$ cat src/rtl/lamp_timer_ctrl.sv
// lamp_timer_ctrl
//   Staircase lamp controller for three switches. Each raw switch is synchronised
//   and debounced. Any accepted change is a toggle request, combined by parity so
//   the lamp behaves like F = S1^S2^S3. While the lamp is on, an auto-off timer runs.
//   warn flags the final WARN_CYCLES cycles of the on period. tmo pulses for one
//   cycle when the timer switches the lamp off.
//
// Ports
//   clk         in   1  rising-edge clock
//   rst         in   1  synchronous, active-high reset
//   S1,S2,S3    in   1  raw asynchronous switch levels
//   F           out  1  lamp drive, 1 = on
//   warn        out  1  high during the last WARN_CYCLES cycles of the on period
//   tmo         out  1  one-cycle pulse when the lamp is switched off by timeout
//   toggle_cnt  out  8  count of accepted lamp toggles, wraps 255->0
module lamp_timer_ctrl #(
    parameter int unsigned DEBOUNCE_CYCLES = 4,
    parameter int unsigned TIMEOUT_CYCLES  = 20,
    parameter int unsigned WARN_CYCLES     = 5
) (
    input  logic       clk,
    input  logic       rst,
    input  logic       S1,
    input  logic       S2,
    input  logic       S3,
    output logic       F,
    output logic       warn,
    output logic       tmo,
    output logic [7:0] toggle_cnt
);

    localparam int unsigned DC_W  = $clog2(DEBOUNCE_CYCLES);
    localparam int unsigned PC_W  = $clog2(DEBOUNCE_CYCLES + 2) + 1;
    localparam int unsigned TMR_W = $clog2(TIMEOUT_CYCLES) + 1;

    localparam logic [DC_W-1:0]  DC_LAST  = DC_W'(DEBOUNCE_CYCLES - 1);
    localparam logic [PC_W-1:0]  PC_LAST  = PC_W'(DEBOUNCE_CYCLES + 1);
    localparam logic [TMR_W-1:0] TMR_WARN = TMR_W'(TIMEOUT_CYCLES - WARN_CYCLES - 1);
    localparam logic [TMR_W-1:0] TMR_LAST = TMR_W'(TIMEOUT_CYCLES - 1);

    typedef enum logic [1:0] {
        ST_OFF,
        ST_ON,
        ST_WARN
    } state_t;

    logic [2:0]      raw;
    logic [2:0]      sync1;
    logic [2:0]      s;
    logic [2:0]      db;
    logic [2:0]      evt;
    logic [DC_W-1:0] dc [3];
    logic [PC_W-1:0] pc;
    logic            primed;
    logic            p;

    state_t          state;
    state_t          state_nx;
    logic [TMR_W-1:0] tmr;
    logic [TMR_W-1:0] tmr_nx;
    logic [7:0]      cnt_nx;
    logic            tmo_nx;

    assign raw = {S3, S2, S1};

    // Synchroniser, priming and per-switch debounce. During priming, db simply
    // follows the synchronised level. As a result, whatever the switches read
    // at reset becomes the baseline and never counts as a change.
    always_ff @(posedge clk) begin
        if (rst) begin
            sync1  <= '0;
            s      <= '0;
            db     <= '0;
            evt    <= '0;
            pc     <= '0;
            primed <= 1'b0;
            p      <= 1'b0;
            for (int unsigned i = 0; i < 3; i++) begin
                dc[i] <= '0;
            end
        end else begin
            sync1 <= raw;
            s     <= sync1;
            // Odd number of simultaneous accepted changes toggles the lamp.
            p     <= ^evt;
            if (!primed) begin
                pc <= pc + 1'b1;
                if (pc == PC_LAST) begin
                    primed <= 1'b1;
                end
            end
            for (int unsigned i = 0; i < 3; i++) begin
                evt[i] <= 1'b0;
                if (!primed) begin
                    db[i] <= s[i];
                    dc[i] <= '0;
                end else if (s[i] == db[i]) begin
                    dc[i] <= '0;
                end else if (dc[i] == DC_LAST) begin
                    db[i]  <= s[i];
                    dc[i]  <= '0;
                    evt[i] <= 1'b1;
                end else begin
                    dc[i] <= dc[i] + 1'b1;
                end
            end
        end
    end

    always_ff @(posedge clk) begin
        if (rst) begin
            state      <= ST_OFF;
            tmr        <= '0;
            toggle_cnt <= '0;
            tmo        <= 1'b0;
        end else begin
            state      <= state_nx;
            tmr        <= tmr_nx;
            toggle_cnt <= cnt_nx;
            tmo        <= tmo_nx;
        end
    end

    // A toggle request is checked before the timer. When a toggle and the
    // timeout land on the same cycle, the toggle wins and no tmo pulse is made.
    always_comb begin
        state_nx = state;
        tmr_nx   = tmr;
        cnt_nx   = toggle_cnt;
        tmo_nx   = 1'b0;
        case (state)
            ST_OFF: begin
                if (p) begin
                    state_nx = ST_ON;
                    tmr_nx   = '0;
                    cnt_nx   = toggle_cnt + 8'd1;
                end
            end
            ST_ON: begin
                if (p) begin
                    state_nx = ST_OFF;
                    cnt_nx   = toggle_cnt + 8'd1;
                end else begin
                    tmr_nx = tmr + 1'b1;
                    if (tmr == TMR_WARN) begin
                        state_nx = ST_WARN;
                    end
                end
            end
            ST_WARN: begin
                if (p) begin
                    state_nx = ST_OFF;
                    cnt_nx   = toggle_cnt + 8'd1;
                end else begin
                    tmr_nx = tmr + 1'b1;
                    if (tmr == TMR_LAST) begin
                        state_nx = ST_OFF;
                        tmo_nx   = 1'b1;
                    end
                end
            end
            default: begin
                state_nx = ST_OFF;
            end
        endcase
    end

    assign F    = (state == ST_ON) || (state == ST_WARN);
    assign warn = (state == ST_WARN);

endmodule
$ cat config.mk
export PLATFORM = asap7
export DESIGN_NAME = lamp_timer_ctrl
export DESIGN_NICKNAME = d
export VERILOG_FILES = /design/src/rtl/lamp_timer_ctrl.sv
export SDC_FILE = /design/constraint.sdc
export NUM_CORES = 1
export LEC_CHECK = 0
export BUFFER_PORTS_ARGS = -buffer_cell BUFx2_ASAP7_75t_R
export CAP_MARGIN = 5
export CORE_MARGIN = 0.75
export CORE_UTILIZATION = 53
export CORNER = TC
export CTS_BUF_LIST = BUFx16f_ASAP7_75t_R
export CTS_CLUSTER_DIAMETER = 25
export CTS_CLUSTER_SIZE = 10
export DETAILED_ROUTE_END_ITERATION = 7
export PLACE_DENSITY = 0.76
export SETUP_SLACK_MARGIN = 50.0
export SYNTH_ARGS = -nofsm -noshare
export SYNTH_HDL_FRONTEND = slang
export SYNTH_SLANG_ARGS = --single-unit
$ cat constraint.sdc
# times in ps, capacitances in fF
create_clock -name clk -period 215 [get_ports clk]
set_input_delay 10.75 -clock clk [delete_from_list [all_inputs] [get_ports clk]]
set_output_delay 10.75 -clock clk [all_outputs]
set_load 10 [all_outputs]
==> results.py <==
metrics = {
    "clock_tree": {
        "insertion_delay_ps": 40,
        "path_clk_slew_ps": 11,
        "cts_tree": "built",
        "cts_root_buffer": "BUFx16f",
        "clock-sinks": 41,
        "cts_buffers": 5,
        "htree_levels": 2,
        "cts_max_path_buffers": 2,
    },
    "grt": {
        "grt_pass1_vias": 1709,
        "grt_pass1_wl_um": 709,
        "gr-total-overflow": 0,
        "grt.total_usage": 0.0808,
        "grt_max_degree": 16,
    },
    "sta": {
        "tns_ps": 0,
        "final_max_slew_viol_count": 0,
        "relSlewSlack": 0.746,
        "min_period_ps": 210,
        "final-hold-violation-count": 0,
        "worst_pin_slew_ps": 81.2,
        "finClkSkew_ps": 2.36,
        "rsz0062_at_grt": "true",
        "period_share": 0.978,
        "timing.fmax_ghz": 4.76,
        "fin_ws_ps": 4.74,
        "setup_viol": 0,
    },
    "route": {
        "vias": 1761,
        "first_pass_iters": 2,
        "viasPerCell": 5.99,
        "wirelength_um": 467,
        "routed-wl-m4_um": 22,
        "wl_m2_um": 166,
        "avgRoutedWirePerCell_um": 1.59,
        "drcViolationCount": 0,
        "ant_nets": 0,
        "first_iter_violations": 18,
        "m3_length_um": 270,
    },
    "setup_path": {
        "required_ps": 204,
        "crit_path_end_kind": "output port",
        "reg2reg_slack_ps": 5,
        "crit_type": "flop to output port",
        "startpoint_type": "flop",
        "crit_path_max_fanout": 7,
        "critical_path_arrival_ps": 200,
    },
    "yosys": {
        "yosysMostFrequentCell": "DFFHQNx1",
        "ys_ff_latch": 41,
        "netlist_instances": 188,
        "synth_top_area_cell": "DFFHQNx1",
        "seq_area_frac_synth": 0.458,
        "synth_area_leaders": "DFFHQNx1 (46%), AND3x1 (7.0%), OAI21x1 (4.9%)",
        "async_reset_ff_frac": 0,
        "syn_area_um2": 26.1,
        "yosys-top-cells-count": "DFFHQNx1 (41), INVx1 (24), AND3x1 (21)",
        "avgSynthCellArea_um2": 0.139,
        "yosysTopAreaCellShare": 0.458,
        "yosys.cell_types.count": 27,
        "yosysWarnings": 1,
        "synth_ff_type": "DFFHQNx1",
        "synth_nets": 193,
    },
    "final_layout": {
        "fin_cells": 294,
        "fin_nets": 248,
        "fillers": 177,
        "syn_to_final_growth_pct": 33.0,
        "design_area_um2": 34.8,
        "drive_above_1_share": 0.451,
        "antennaDiodeCount": 0,
    },
    "power_and_ir_drop": {
        "power_density_mw_per_mm2": 15100,
        "worst_ir_drop_vdd_mv": 5.51,
        "power_w": 0.000523,
        "p_leak_nw": 40.1,
    },
    "die": {
        "die_h_um": 8.52,
        "die_area_um2": 72.6,
        "core_area_um2": 47.0,
        "rows": 25,
        "die_x_um": 8.52,
        "start_util": 0.556,
        "ios": 16,
    },
    "placed_design": {
        "dp_slack_ps": 0.562,
        "dp_cells": 258,
        "routabilityCongestion": 0.539,
        "dpl.hpwl_um": 286,
        "port_buffers": 15,
        "dpl-instance-area_um2": 29.2,
    },
    "run": {
        "drv_cap": 0,
    },
    "worst_hold_path": {
        "hp-class": "input pin to flop",
    },
    "outcome": {
        "status": "finished, final reports clean",
    },
}
==> state kept, by name (all words and copies together), names as in the netlist <==
name / flops
tmr: 6
state: 2
tmo: 1
db: 3
dc: 6
evt: 3
pc: 4
p: 1
toggle_cnt: 8
sync1: 3
primed: 1
s: 3
==> per-layer routing <==
layer,up-vias,track usage,part of all wire
M3,51,0.181,0.58
M6,0,0,0
M2,968,0.155,0.36
M5,0,0.0292,0.019
M4,13,0.0243,0.047
M7,-,0,0
M1,729,-,-
==> power breakdown <==
group / leakage, nW / internal [W] / switching (W)
Combinational: 28.1 / 0.0000120 / 0.0000105
Clock: 2.86 / 0.000168 / 0.0000974
Sequential: 9.09 / 0.000233 / 0.00000284
Total: 40.1 / 0.000413 / 0.000111
==> layout make-up <==
cell class              instances  area (um2)  area share
multi-input cells             116        12.7       0.364
flip-flops and latches         41        12.0       0.344
repair buffers                 55        5.66       0.163
clock buffers                   5        1.60      0.0461
well taps                      50        1.46      0.0419
inverters                      24        1.15      0.0331
clock inverters                 3       0.262     0.00755
==> cells by family (layout without fill, tap and decap cells) <==
kind of cell | count (synthesis) | after routing | synth area share
DFF | 41 | 41 | 0.458
buffers and inverters | 32 | 87 | 0.0681
AOI/OAI and AO/OA | 27 | 27 | 0.126
xor gates and xnor gates | 14 | 14 | 0.0859
and+or+nand+nor | 74 | 75 | 0.262
==> metrics by stage <==
step	hold WS, ps	utilization
after global routing	6.18	0.739
after global placement	33.4	0.621
after CTS	6.68	0.714
final	7.52	0.739
after floorplan	16.8	-
after detailed placement	33.4	0.621
==> cell usage in the layout (no fill, tap or decap), drive strengths merged <==
| cell | count |
|---|---|
| XNOR2 | 6 |
| AOI21 | 4 |
| OA211 | 4 |
| AND4 | 4 |
| NAND2 | 7 |
| AO211 | 1 |
| OR4 | 5 |
| DFFHQN | 41 |
| OR2 | 4 |
| NAND3 | 1 |
| AND3 | 22 |
| OR3 | 10 |
| BUF | 60 |
| AO32 | 1 |
| OAI21 | 11 |
| INV | 27 |
| AOI211 | 2 |
| NOR2 | 12 |
| AND2 | 10 |
| AO21 | 2 |
| XOR2 | 8 |
| OA21 | 2 |
==> what timing repair did <==
item / in CTS / in global routing
hold endpoints to repair: 6 / 0
pin swaps: 15 / 9
setup buffers: 17 / 6
setup endpoints to repair: 38 / 35
resized for setup: 24 / 18
gates cloned: 0 / 1
hold buffers: 4 / 0
==> worst max-delay path, cell delays in order, from the launching register on <==
cell and delay (ps):
DFFHQNx1 53, BUFx3 24, BUFx6f 19, XOR2x2 38
BUFx6f 24
==> worst paths after layout <==
path | from | endpoint | depth (start not counted)
setup / recovery | state[0]$_SDFFE_PP0P_ | F | 4
hold / removal | S2 | sync1[1]$_SDFF_PP0_ | 3
setup reg to reg | state[0]$_SDFFE_PP0P_ | tmr[2]$_SDFFE_PP0P_ | 5
hold reg to reg | sync1[2]$_SDFF_PP0_ | s[2]$_SDFF_PP0_ | 1
Power figures use the tool's default switching activity.
